**src/rtl/uart_pkg.sv**
```systemverilog
// Shared UART definitions: oversample ratio encodings, divisor width defaults
// and the reset-divisor computation used by the baud generator.
package uart_pkg;

  typedef enum logic {
    OS_16X = 1'b0,
    OS_8X  = 1'b1
  } os_sel_e;

  localparam int DIV_INT_W_DEF  = 16;
  localparam int DIV_FRAC_W_DEF = 4;

  // Fixed-point divisor, rounded to nearest, for 16x oversampling.
  function automatic longint unsigned default_div(
    input longint unsigned clk_freq,
    input longint unsigned baud,
    input int unsigned     frac_w
  );
    longint unsigned num;
    longint unsigned den;
    num = clk_freq << frac_w;
    den = 64'd16 * baud;
    return (num + (den >> 1)) / den;
  endfunction

endpackage

```
**src/rtl/baud_frac_accum.sv**
```systemverilog
// Fractional phase accumulator: adds the fractional divisor once per
// oversample period and reports the carry that stretches the period by one.
module baud_frac_accum #(
  parameter int W = 4
) (
  input  logic         clk,
  input  logic         reset,
  input  logic         clear,
  input  logic         step,
  input  logic [W-1:0] frac,
  output logic         carry
);

  logic [W-1:0] acc;
  logic [W-1:0] base;
  logic [W:0]   sum;

  // clear takes effect combinationally so the period being timed already
  // sees a zeroed accumulator.
  assign base  = clear ? '0 : acc;
  assign sum   = {1'b0, base} + {1'b0, frac};
  assign carry = sum[W];

  always_ff @(posedge clk or posedge reset) begin
    if (reset) begin
      acc <= '0;
    end else if (step) begin
      acc <= sum[W-1:0];
    end else if (clear) begin
      acc <= '0;
    end
  end

endmodule

```
**src/rtl/baud_gen_frac.sv**
```systemverilog
// Fractional baud-rate generator: oversample and bit strobes from an
// integer+fraction divisor, with shadowed divisor updates on bit boundaries.
module baud_gen_frac
  import uart_pkg::*;
#(
  parameter int unsigned CLK_FREQ     = 100_000_000,
  parameter int unsigned DEFAULT_BAUD = 9600,
  parameter int          DIV_INT_W    = DIV_INT_W_DEF,
  parameter int          DIV_FRAC_W   = DIV_FRAC_W_DEF
) (
  input  logic                  clk,
  input  logic                  reset,
  input  logic                  en,
  input  logic [DIV_INT_W-1:0]  div_int,
  input  logic [DIV_FRAC_W-1:0] div_frac,
  input  logic                  os_sel,
  input  logic                  div_load,
  output logic                  os_tick,
  output logic                  baud_tick,
  output logic                  load_pending
);

  localparam longint unsigned DEF_D =
    default_div(64'(CLK_FREQ), 64'(DEFAULT_BAUD), DIV_FRAC_W);
  localparam logic [DIV_INT_W-1:0]  DEF_INT  = DIV_INT_W'(DEF_D >> DIV_FRAC_W);
  localparam logic [DIV_FRAC_W-1:0] DEF_FRAC = DIV_FRAC_W'(DEF_D);

  logic [DIV_INT_W-1:0]  act_int, sh_int, use_int, eff_int;
  logic [DIV_FRAC_W-1:0] act_frac, sh_frac, use_frac;
  os_sel_e               act_os, sh_os, use_os;
  logic [DIV_INT_W:0]    cnt, cnt_base, period, term_cnt;
  logic [3:0]            os_cnt, os_base, os_last;
  logic                  apply, carry, term, os_wrap, acc_clear;

  // The apply edge times the first new period itself, so a divisor change
  // neither stretches nor truncates the bit that follows the boundary.
  assign apply     = load_pending && (baud_tick || !en);
  assign use_int   = apply ? sh_int : act_int;
  assign use_frac  = apply ? sh_frac : act_frac;
  assign use_os    = apply ? sh_os : act_os;
  assign eff_int   = (use_int == '0) ? DIV_INT_W'(1) : use_int;
  assign cnt_base  = apply ? '0 : cnt;
  assign os_base   = apply ? '0 : os_cnt;
  assign os_last   = (use_os == OS_8X) ? 4'd7 : 4'd15;
  assign acc_clear = apply || !en;

  baud_frac_accum #(
    .W(DIV_FRAC_W)
  ) u_accum (
    .clk   (clk),
    .reset (reset),
    .clear (acc_clear),
    .step  (term),
    .frac  (use_frac),
    .carry (carry)
  );

  assign period   = {1'b0, eff_int} + {{DIV_INT_W{1'b0}}, carry};
  assign term_cnt = period - (DIV_INT_W+1)'(1);
  assign term     = en && (cnt_base == term_cnt);
  assign os_wrap  = term && (os_base == os_last);

  always_ff @(posedge clk or posedge reset) begin
    if (reset) begin
      act_int      <= DEF_INT;
      act_frac     <= DEF_FRAC;
      act_os       <= OS_16X;
      sh_int       <= DEF_INT;
      sh_frac      <= DEF_FRAC;
      sh_os        <= OS_16X;
      load_pending <= 1'b0;
      cnt          <= '0;
      os_cnt       <= '0;
      os_tick      <= 1'b0;
      baud_tick    <= 1'b0;
    end else begin
      // A load landing on the apply edge refills the shadow and stays pending.
      if (div_load) begin
        sh_int       <= div_int;
        sh_frac      <= div_frac;
        sh_os        <= os_sel_e'(os_sel);
        load_pending <= 1'b1;
      end else if (apply) begin
        load_pending <= 1'b0;
      end

      if (apply) begin
        act_int  <= sh_int;
        act_frac <= sh_frac;
        act_os   <= sh_os;
      end

      if (!en) begin
        cnt       <= '0;
        os_cnt    <= '0;
        os_tick   <= 1'b0;
        baud_tick <= 1'b0;
      end else if (term) begin
        cnt       <= '0;
        os_cnt    <= os_wrap ? 4'd0 : os_base + 4'd1;
        os_tick   <= 1'b1;
        baud_tick <= os_wrap;
      end else begin
        cnt       <= cnt_base + (DIV_INT_W+1)'(1);
        os_cnt    <= os_base;
        os_tick   <= 1'b0;
        baud_tick <= 1'b0;
      end
    end
  end

endmodule

```
**config.mk**
```make
export PLATFORM = asap7
export DESIGN_NAME = baud_gen_frac
export DESIGN_NICKNAME = d
export VERILOG_FILES = /design/src/rtl/uart_pkg.sv /design/src/rtl/baud_frac_accum.sv /design/src/rtl/baud_gen_frac.sv
export SDC_FILE = /design/constraint.sdc
export NUM_CORES = 1
export LEC_CHECK = 0
export BUFFER_PORTS_ARGS = -buffer_cell BUFx2_ASAP7_75t_R
export CORE_AREA = 1 1 12 13.3
export CORNER = TC
export DETAILED_ROUTE_END_ITERATION = 16
export DIE_AREA = 0 0 13 14.3
export GPL_TIMING_DRIVEN = 1
export PLACE_DENSITY = 0.65
export SETUP_SLACK_MARGIN = 50.0
export SYNTH_ARGS = -nofsm -noshare
export SYNTH_HDL_FRONTEND = slang
export SYNTH_HIERARCHICAL = 1
export SYNTH_MINIMUM_KEEP_SIZE = 0
export SYNTH_SLANG_ARGS = --single-unit
export TNS_END_PERCENT = 50
```
**constraint.sdc**
```tcl
# times in ps, capacitances in fF
create_clock -name clk -period 1190 [get_ports clk]
set_clock_uncertainty 15 [all_clocks]
set_input_delay 119 -clock clk [delete_from_list [all_inputs] [get_ports clk]]
set_output_delay 119 -clock clk [all_outputs]
set_load 5 [all_outputs]
```
======== Word-level counts from Yosys, hierarchy flattened ========
Index checks and enable logic that the tools add are counted.
storage, ports and cells
  flip-flop bits (word level) ............. 70
  bits of input ports ..................... 25
  output and inout port bits .............. 3
cells by class
  $add $sub $neg .......................... 5
  equality and inequality tests ........... 2
  multiplexer cells ....................... 20
  reductions and logical operators ........ 8
operator list
  operator                                            count
  two-way mux 17 bit                                  3
  two-way mux 16 bit                                  2
  two-way mux 4 bit                                   8
  adder 16 x 1 -> 17 bit                              1
  adder 17 x 1 -> 17 bit, second input constant       1
  == test 17 bit                                      1
  subtractor 17 x 1 -> 17 bit, second input constant  1
  logical NOT 16 bit                                  1
  two-way mux 1 bit                                   7
  adder 4 x 4 -> 5 bit                                1
  adder 4 x 1 -> 4 bit, second input constant         1
  == test 4 bit                                       1
  logical AND 1 bit                                   3
  logical OR 1 bit                                    2
  nonzero test 2 bit                                  1
  logical NOT 1 bit                                   1

======== Logic depth before layout (Yosys ltp) ========
Gate-level depths: netlist (run 1).
  depth after elaboration ................. 14
  depth in mapped cells ................... 25
  gate-level depth less buffers ........... 19

======== Hierarchy ========
The synthesis (run 1) kept the hierarchy.
modules (own cells, without submodules)
  module           instances  cells each  area each (µm²)  seq. area each (µm²)
  baud_gen_frac    1          427         60.638           25.019
  baud_frac_accum  1          33          4.549            1.516

======== Worst setup path before layout (run 1) ========
Ideal clock, no wire load.
  path kind ............................... input -> register
  start ................................... in en
  end ..................................... reg u_accum.acc[0]
  library setup time ...................... 18.9 ps
  data arrival time ....................... 858.3 ps
  slack ................................... 297.8 ps
  stages on the path ...................... 25
  buffers on the path ..................... 6
  cell sequence ........................... AO21x1 BUFx3 BUFx4f BUFx2 BUFx2 BUFx2 AND2x2 INVx1 NOR2x2 AND3x1 MAJx2 AO21x2 FAx1 INVx1 INVx1 OAI21x1 OR4x1 AO21x2 XOR2x2 AND5x1 AND5x2 AND4x2 BUFx2 NAND2x1 XNOR2x2
between the ends
  longest elaborated chain between the ends .. 11
  elaborated cells on any way between the ends .. 16
RTL lines
  item                           RTL line               RTL
  start, declared                baud_gen_frac.sv:13    input logic en,
  logical NOT 1 bit *            -
  logical OR 1 bit               baud_gen_frac.sv:37    assign apply = load_pending && (baud_tick || !en);
  logical AND 1 bit              baud_gen_frac.sv:37
  logical OR 1 bit *             baud_gen_frac.sv:45    assign acc_clear = apply || !en;
  via acc_clear                  baud_gen_frac.sv:33    logic apply, carry, term, os_wrap, acc_clear;
  two-way mux 4 bit *            -
  adder 4 x 4 -> 5 bit *         baud_frac_accum.sv:21  assign sum = {1'b0, base} + {1'b0, frac};
  via carry                      baud_gen_frac.sv:33
  adder 16 x 1 -> 17 bit *       baud_gen_frac.sv:58    assign period = {1'b0, eff_int} + {{DIV_INT_W{1'b0}}, carry};
  subtractor 17 x 1 -> 17 bit *  baud_gen_frac.sv:59    assign term_cnt = period - (DIV_INT_W+1)'(1);
  == test 17 bit *               baud_gen_frac.sv:60    assign term = en && (cnt_base == term_cnt);
  logical AND 1 bit *            baud_gen_frac.sv:60
  via term                       baud_gen_frac.sv:33
  two-way mux 4 bit *            baud_frac_accum.sv:27  end else if (step) begin
  end signal, assigned           baud_frac_accum.sv:28  acc <= sum[W-1:0];
  end, declared                  baud_frac_accum.sv:14  logic [W-1:0] acc;
Mark *: on every way through the listed nets, which the timed path passes. The rest lies on a longest branch.
A chain may end at the register's enable or synchronous reset.

======== Worst setup path after layout (run 1) ========
  start ................................... in en
  end ..................................... reg u_accum.acc[0]
between the ends
  elaborated cells on any way between the ends .. 16
RTL lines
  item                         RTL line               RTL
  logical NOT 1 bit            -
  logical OR 1 bit             baud_gen_frac.sv:37
  logical AND 1 bit            baud_gen_frac.sv:37
  two-way mux 4 bit            -
  via use_frac[0]              baud_gen_frac.sv:29    logic [DIV_FRAC_W-1:0] act_frac, sh_frac, use_frac;
  adder 4 x 4 -> 5 bit         baud_frac_accum.sv:21
  via carry                    baud_gen_frac.sv:33
  adder 16 x 1 -> 17 bit       baud_gen_frac.sv:58
  subtractor 17 x 1 -> 17 bit  baud_gen_frac.sv:59
  == test 17 bit               baud_gen_frac.sv:60
  logical AND 1 bit            baud_gen_frac.sv:60
  via term                     baud_gen_frac.sv:33
  two-way mux 4 bit            baud_frac_accum.sv:27
The timed path passes the listed nets, and every way through them passes these cells.

==> flow_results.org, run 1 <==
** Timing
- The max-slew violation count was 0.
- Unrepaired setup endpoints after global routing :: no
- Total setup violations reported at the end of the flow :: 0
- Number of failing hold endpoints at the final stage :: 0
- Max frequency :: 1310 MHz
- Headroom to the max-slew limit came out at 0.3866.
- Share of the cycle needed by the critical path after routing :: 0.6417
- Adding up every negative setup slack in the final design gives 0 ps.
- At the pin with the least slew margin, the transition time is 196.3 ps.
- Period minus WS final :: 763.6 ps

** Synthesis
- Area contributors post-synth :: DFFASRHQNx1_ASAP7_75t_R, OA21x2_ASAP7_75t_R, AND2x2_ASAP7_75t_R
- Top cell type's share of synthesized area :: 0.4071
- Of all flip-flops after synthesis, the portion carrying an async set or reset was 1.000.
- Synthesized netlist cell count :: 460
- Combinational family with the most area after synthesis :: simple AND/OR/NAND/NOR gates
- The synthesized netlist contains 42 unique library cells.
- Synthesized area divided by synthesized cell count :: 0.1417 sq um
- The synthesized netlist occupies a cell area of 65.19 sq um.
- Compound-cell area share of the yosys netlist :: 0.1912
- Of the total synthesized cell area, the portion taken by AND, OR, NAND and NOR gates is 0.2518.
- For this run, the number of Yosys warnings is 33.
- Post-synthesis share of cell area spent on full adders, half adders and majority gates :: 0.008276
- XOR/XNOR share of the synthesized area :: 0.08656
- Most frequently used flop master after synthesis :: DFFASRHQNx1_ASAP7_75t_R
- Of all cell types, the one taking the most synthesized area is DFFASRHQNx1_ASAP7_75t_R.
- Register bit total from synthesis :: 70
- Sequential cell area fraction in the yosys report :: 0.4071

** Setup path
- For the worst flop-to-flop path, the logic depth is 18.
- At the worst endpoint, the required time is 1220 ps.
- The critical path in this run is classified as primary input to register.
- The setup check on the worst reg-to-reg path leaves a slack of 433 ps.
- The worst setup path is captured at a register.
- STA classifies the critical path startpoint as a primary input.
- For this run, the slowest stage of the critical path takes 58 ps.
- The startpoint identified for the worst register-to-register timing path is baud_tick.
- Reg-to-reg endpoint :: u_accum/acc[0]
- Of all nets on the critical path, the largest fanout is 56.
- On the critical path, the stage with the largest delay is an instance of BUFx3_ASAP7_75t_R.
- STA puts the critical path data arrival time at 794 ps.
- Traced cell by cell, the critical path runs through BUFx2, AO21x2, BUFx3, AOI21x1, AND3x1, MAJx2, AO21x2, FAx1, INVx1, INVx1, OAI21x1, OR4x1, AO21x2, XOR2x2, AND5x1, AND5x2, AND4x2, NAND2x1, XNOR2x2.
- In this design, the critical path's most frequently occurring cell is AO21x2_ASAP7_75t_R.

** CTS
- TritonCTS built the clock tree.
- Post-CTS setup buffer count :: 0
- Counting every sink on the clock net gives 70.
- Once the clock tree was built, the resizer swapped 0 gates to a different size.
- Later-pin clock latency in the skew report :: 64 ps
- The tree is rooted in a BUFx4_ASAP7_75t_R.
- Number of buffers on the longest clock path :: 2
- Clock-pin slew was measured on the worst setup and hold paths at 24 ps.
- Number of buffers inserted during clock tree synthesis :: 9
- Hold repair after CTS inserted 0 buffers.
- The clock tree synthesis step divided the H-tree into 3 levels.

** Global route
- After global routing, the most crowded layer is M2.
- Entering global routing, the biggest net connects 57 pins.
- GR M3 Demand/Resource :: 0.1379
- The number of global-route vias before repair is 3785.
- Gr ovfl total :: 0
- Wire length of the first global-routing pass :: 1822 um
- For this run, global-route usage on M2 was measured as 0.1919.
- In the global route stage, overall resource usage came out at 0.07550.
- In the global route stage, M4 resource usage came out at 0.02287.

** Drt
- Dividing the detail-routed wire length by the instance count gives 1.692 um.
- For this run, the detailed router's first-pass iteration total came to 3.
- For this block, the routed nets add up to 1088 um of wire.
- Routed via count :: 4183
- After the first detailed-routing iteration, the DRC count stood at 60.
- In the routed design, unresolved DRC markers number 0.
- Number of vias per cell after detailed routing :: 6.505
- The detail route stage leaves a number of antenna-violating nets equal to 0.

** Worst hold path
- Along the worst hold path, the cell count comes to 1.
- Class of the worst hold path :: register to register
- The path with the worst hold slack has its endpoint at act_frac[1].
- The worst hold path begins at act_frac[1].

** Die
- In this run the count of I/O pins placed on the die edge is 28.
- For this configuration, the core starts out at a cell density of 0.4894.
- The floorplan has 45 rows.
- From left edge to right edge, the die measures 13 um.
- Core Box Area :: 133.2 sq um
- Die Area :: 185.9 sq um
- Vert. Die Dim :: 14.30 um

** Power and ir drop
- Overall power consumption after layout is estimated at 0.0001494 W.
- Leakage power total :: 52.06 nW
- Pwr Density :: 2041 nW/um^2
- VDD sags by at most 0.6083 mV.

** Placement
- The placed instances occupy a cell area of 71.43 sq um.
- Global placer's final weighted congestion :: 0.5513
- Port buffering added 27 buffers.
- Once detailed placement completed, the half-perimeter wirelength came to 834.8 um.
- After detailed placement, the design holds a cell count of 627.

** Run
- Number of maximum-capacitance constraint violations :: 0

** Finish
- Post-route cell area :: 73.21 sq um
- In the final layout, the share of cells above drive strength 1 is 0.3436.
- The repair_antennas step left the layout with diodes totalling 0.
- Net count of the finished layout :: 575
- Post-layout instance count excluding filler cells :: 643
- Area of the multi-input gates :: 35.08 sq um
- Number of filler instances in the final layout :: 739
- Flip-flop and latch area :: 26.54 sq um
- Syn-to-layout area delta :: 12.30%

** Run status
- The run finished with clean final reports.
how the worst max path moves through the flow:
stage / start / endpoint / slack [ps] / cells after the start
floorplan: en / u_accum/acc[0] / 298 / 25
global placement: en / u_accum/acc[0] / 376 / 19
detailed placement: en / u_accum/acc[0] / 372 / 19
CTS: en / u_accum/acc[0] / 434 / 19
global route: en / u_accum/acc[0] / 400 / 19
finish: en / u_accum/acc[0] / 426 / 19
cells in the mapped netlist (2+ instances only):
| master | n |
|---|---|
| XOR2x2_ASAP7_75t_R | 15 |
| NAND2x1_ASAP7_75t_R | 37 |
| AOI211x1_ASAP7_75t_R | 2 |
| XNOR2x2_ASAP7_75t_R | 18 |
| DFFASRHQNx1_ASAP7_75t_R | 70 |
| BUFx3_ASAP7_75t_R | 4 |
| FAx1_ASAP7_75t_R | 2 |
| OA21x2_ASAP7_75t_R | 42 |
| AND3x1_ASAP7_75t_R | 28 |
| NOR2x1_ASAP7_75t_R | 18 |
| OR4x1_ASAP7_75t_R | 6 |
| AND2x2_ASAP7_75t_R | 39 |
| OR3x1_ASAP7_75t_R | 17 |
| AO21x2_ASAP7_75t_R | 2 |
| AND4x1_ASAP7_75t_R | 7 |
| AOI21x1_ASAP7_75t_R | 22 |
| TIEHIx1_ASAP7_75t_R | 2 |
| AO21x1_ASAP7_75t_R | 18 |
| AND5x1_ASAP7_75t_R | 2 |
| NAND3x1_ASAP7_75t_R | 2 |
| BUFx2_ASAP7_75t_R | 17 |
| OAI21x1_ASAP7_75t_R | 10 |
| OR5x1_ASAP7_75t_R | 5 |
| OAI22x1_ASAP7_75t_R | 3 |
| INVx1_ASAP7_75t_R | 41 |
| OR2x2_ASAP7_75t_R | 7 |
| XNOR2x1_ASAP7_75t_R | 2 |
| OA211x2_ASAP7_75t_R | 8 |
cell families after synthesis:
family                     Yosys count
AOI/OAI and AO/OA                  112
xor gates and xnor gates            35
adders and majority gates            3
buffers and inverters               63
DFF                                 70
other                                2
and+or+nand+nor                    175
layer usage:
layer  vias to the layer above  wire [um]  share of wire
M1                        1650          -              -
M2                        2355        464           0.43
M3                         157        533           0.49
M4                          21         69          0.063
M5                           0         21          0.019
M6                           0          0              0
M7                           -          0              0
stage by stage:
| step | hold slack (ps) | worst slack (ps) | util |
|---|---|---|---|
| 2_1_floorplan | 40.67 | 297.8 | - |
| 3_3_place_gp | 43.04 | 376.0 | 0.5363 |
| 3_5_place_dp | 42.81 | 371.8 | 0.5363 |
| 4_1_cts | 41.51 | 433.9 | 0.5496 |
| 5_1_grt | 39.71 | 400.3 | 0.5496 |
| 6_report | 42.02 | 426.4 | 0.5496 |
critical path: cells and delay by family:
kind / cells / cell delay, ps
buffers and inverters: 4 / 123
AOI/OAI and AO/OA: 5 / 159
xor gates and xnor gates: 2 / 67
and+or+nand+nor: 6 / 239
adders and majority gates: 2 / 52
registers in the layout, indices dropped and copies added (netlist names):
| signal | flops |
|---|---|
| cnt | 17 |
| act_int | 16 |
| sh_int | 16 |
| act_frac | 4 |
| os_cnt | 4 |
| sh_frac | 4 |
| u_accum/acc | 4 |
| act_os | 1 |
| baud_tick | 1 |
| load_pending | 1 |
| os_tick | 1 |
| sh_os | 1 |
cells in the final DEF, fill, tap and decap left out, types with 22 or more instances in the layout:
| cell type | netlist | routed |
|---|---|---|
| INVx1_ASAP7_75t_R | 41 | 40 |
| AND3x1_ASAP7_75t_R | 28 | 28 |
| DFFASRHQNx1_ASAP7_75t_R | 70 | 70 |
| TIEHIx1_ASAP7_75t_R | 2 | 70 |
| OA21x2_ASAP7_75t_R | 42 | 42 |
| AND2x2_ASAP7_75t_R | 39 | 39 |
| NAND2x1_ASAP7_75t_R | 37 | 37 |
| AOI21x1_ASAP7_75t_R | 22 | 22 |
| BUFx2_ASAP7_75t_R | 17 | 29 |
power by group:
part	switching, W	leakage, nW	total, W	internal [W]
clock	0.0000248	2.17	0.0000498	0.0000250
combinational	0.0000196	37.9	0.0000364	0.0000168
sequential	0.00000500	12.0	0.0000632	0.0000582
final cells by class:
| type | instances | share of cell area |
|---|---|---|
| Timing Repair Buffer | 31 | 0.03167 |
| Inverter | 41 | 0.02470 |
| Clock inverter | 2 | 0.002191 |
| Multi-Input combinational cell | 325 | 0.4792 |
| Tie cell | 70 | 0.04182 |
| Tap cell | 90 | 0.03585 |
| Sequential cell | 70 | 0.3625 |
| Clock buffer | 14 | 0.02211 |
No activity file was read; power rests on OpenSTA's default activity.
==> run 2: changes to the inputs <==
- PLACE_DENSITY: 0.65 -> 0.67
- clock period: 1190 -> 655 ps (I/O delays scaled with it)
==> run 2 against run 1 <==
Net effect: critical path depth unchanged; sequential power up 82%; register-to-register slack worse by 410 ps; cell area up 3.5%; hold slack worse by 37 ps; clock power up 63%; critical path type is now register to register; largest cell class unchanged; largest power group unchanged.
==> flow_results.org, run 2 (same netlist as run 1, synthesis figures left out) <==
** Run status
- Outcome :: completed

** Drt
- Drt total wl :: 1137 um (+4.5%)
- The number of nets with antenna violations after routing was 0 (unchanged).
- The post-route DRC violation count was 0 (unchanged).
- The total iterations of the first detailed-routing run is 4 (+1).
- Number of vias per cell after detailed routing :: 6.476 (-0.45%)
- The average detailed-routed wire length per instance is 1.707 um (+0.89%).
- Routed via count :: 4313 (+3.1%)
- The DRC marker count from the first detailed-route iteration came to 100 (+67%).

** Timing
- The max-slew violation count is 0 (unchanged).
- The final hold slack came to 5.172 ps (-36.85 ps).
- Total setup violations reported at the end of the flow :: 0 (unchanged)
- Timing would allow up to 1592 MHz.
- The worst-case headroom to the max-slew limit came to 0.5918 (+0.2052).
- Setup total negative slack :: 0 ps (unchanged)
- The final number of hold-violating endpoints was 0 (unchanged).
- Least-Margin Pin Slew :: 130.6 ps (-65.66 ps)
- Dividing the final minimum period by the clock period gives 0.9590.
- The smallest clock period supported by the final layout is computed as 628.1 ps.
- Unrepaired setup endpoints after global routing :: yes

** Power and ir drop
- The fraction of power spent switching nets came to 0.3620 (+0.03170).
- Net switching component of the power :: 0.00009632 W (+95%)
- Highest ir drop seen on vdd :: 1.178 mV (+94%)
- Sequential fraction of design power :: 0.431 (+0.008)
- The leakage power came to 56.63 nW (+8.8%).
- The combinational cell fraction of total power is 0.264 (+0.020).
- Post-route total power :: 0.0002661 W (+78%)
- The proportion of power drawn by the clock network came to 0.305 (-0.028).
- The power per standard cell area came to 3510 nW/um^2 (+72%).
- Cell internal pwr :: 0.0001697 W (+70%)

** CTS
- Number of buffers inserted during clock tree synthesis :: 9 (unchanged)
- Number of H-tree levels :: 3 (unchanged)
- Later-pin clock latency in the skew report :: 64 ps (about the same)
- Clk slew on worst S/H paths :: 26 ps (+2 ps)
- Sink count of the clock tree :: 70 (unchanged)
- The number of buffers on the longest clock path is 2 (unchanged).
- CTS root buffer :: BUFx4_ASAP7_75t_R
- TritonCTS built the clock tree.

** Die
- The vertical die dimension is 14.30 um (unchanged).
- Horizontal extent of the die :: 13 um (unchanged)
- The boundary pin count was 28 (unchanged).
- The full die area came to 185.9 sq um (unchanged).
- Site Rows :: 45 (unchanged)
- Initial cell density of the core :: 0.4894 (unchanged)
- Core Box Area :: 133.2 sq um (unchanged)

** Finish
- ANT cells :: 0 (unchanged)
- Number of filler instances in the final layout :: 715 (-3.2%)
- Relative to the synthesized area, the layout overhead comes to 16.28%.
- Flip-flop count of the largest register, all copies and words added :: 17 (unchanged)
- Top flop regs :: cnt: 17 flops, act_int: 16 flops, sh_int: 16 flops
- Proportion of layout cells with a drive suffix above 1 :: 0.3785 (+0.03489)
- Post-route cell area :: 75.80 sq um (+3.5%)
- In the layout the commonest cells are DFFASRHQNx1_ASAP7_75t_R, TIEHIx1_ASAP7_75t_R, OA21x2_ASAP7_75t_R.
- The net count of the finished layout is 598 (+4.0%).
- The register with the most flip-flops in the final layout is cnt.

** Placement
- Global placer's final weighted congestion :: 0.5533 (+0.36%)
- The placed wire-length estimate after detailed placement was 866.9 um (+3.8%).
- Standard cell area after detailed placement :: 73.12 sq um (+2.4%)
- IO buf count :: 27 (unchanged)

** Setup path
- Reg-to-reg endpoint :: u_accum/acc[2]
- The worst stage delay on the critical path is 77 ps (+19 ps).
- The depth of the most critical reg-to-reg path was 19 (+1).
- Start of the worst register-to-register path :: load_pending
- The critical path is of the register to register type.
- Worst Setup Start Kind :: register
- CP Capture Point :: u_accum/acc[2]
- In this run the worst setup path begins at load_pending.
- The minimum setup slack among reg-to-reg paths came to 27 ps (-406 ps).
- STA classifies the critical path endpoint as a register.
- Data arrival time at the worst-slack endpoint :: 660 ps (-134 ps)
- Among all stages on the critical path, the largest delay is contributed by DFFASRHQNx1_ASAP7_75t_R.
- Critical-path cell list :: AO21x2, AND2x4, INVx5, NOR2x2, AND3x1, MAJx2, AO21x2, FAx1, INVx1, INVx2, OAI21x1, OR4x1, AO21x2, XOR2x2, AND5x2, AND5x2, AND4x2, NAND2x2, XNOR2x2
- Biggest fanout along the worst timing path :: 7 (-88%)
- The count of buffer and inverter cells on the critical path came to 3 (-1).
- CP top delay family :: simple AND/OR/NAND/NOR gates
- The logic depth of the worst setup path including buffers is 19 (unchanged).
- In this design, the critical path's most frequently occurring cell is AO21x2_ASAP7_75t_R.
- The critical path required time is 686 ps (-533 ps).

** Worst hold path
- Class of the worst hold path :: primary input to register

** Global route
- Wire length of the first global-routing pass :: 1852 um (+1.6%)
- The number of global-route vias before repair came to 3961 (+4.6%).
- Largest net degree at the start of global routing :: 41 (-28%)
- Total Routing Usage GR :: 0.07615 (+0.0006539)
- The global route total overflow came to 0 (unchanged).

** Run
- Number of maximum-capacitance constraint violations :: 0 (unchanged)
[run 2: changes by cell type in the layout (fill, tap and decap cells not counted), sizes merged]
cell,delta
BUF,+18
INV,+4
OA21,+1
[run 2: through the flow]
stage / worst slack [ps] / util / std cells
floorplan: -81.45 / - / 528
global placement: 7.424 / 0.5490 / 639
detailed placement: 2.538 / 0.5490 / 639
CTS: 23.42 / 0.5639 / 660
global route: 13.15 / 0.5691 / 666
finish: 26.86 / 0.5691 / 666
[run 2: how the worst min path moves through the flow]
stage	from	to	slack (ps)	cells after the start
after detailed placement	act_frac[1]	act_frac[1]	45	1
after CTS	div_load	load_pending	1	2
after global routing	div_int[8]	sh_int[8]	0.4	2
after floorplan	reset	u_accum/acc[0]	38	1
final	div_int[8]	sh_int[8]	5	2
after global placement	act_frac[1]	act_frac[1]	44	1
[run 2: power by group through the flow]
stage,clock network (W),logic [W],registers [W]
after floorplan,0,0.0000642,0.000116
after global placement,0,0.0000679,0.000117
after detailed placement,0,0.0000683,0.000118
after CTS,0.0000820,0.0000694,0.000115
after global routing,0.0000854,0.0000738,0.000115
final,0.0000811,0.0000703,0.000115
[run 2: routing by layer]
metal  track usage  routed length, um
M2          0.1841                461
M3          0.1504                583
M4         0.02113                 74
M5         0.01686                 17
M6               0                  0
M7               0                  0
[run 2: layout make-up]
type,count,area (sq um),area share
multi-input cells,326,35.82,0.4726
flip-flops and latches,70,26.54,0.3501
repair buffers,53,4.316,0.05693
tie cells,70,3.062,0.04039
well taps,90,2.624,0.03462
inverters,41,1.881,0.02481
clock buffers,10,0.9914,0.01308
clock inverters,6,0.5686,0.007501
[run 2: worst reg2reg max path: cells and delay by family (launching register included)]
family / cells / stage delay, ps
XOR/XNOR: 2 / 67
buffers and inverters: 3 / 45
flip-flops: 1 / 77
adder cells (fa/ha/maj): 2 / 53
AO/OA/AOI/OAI: 4 / 116
AND/OR/NAND/NOR: 8 / 237
[run 2: timing repair]
item,in CTS,in global routing
gates resized for setup,0,2
endpoints found under the hold margin,4,2
pin swaps,8,8
setup buffers,4,3
hold buffers,1,2
cloned,0,1
setup endpoints to repair,27,27
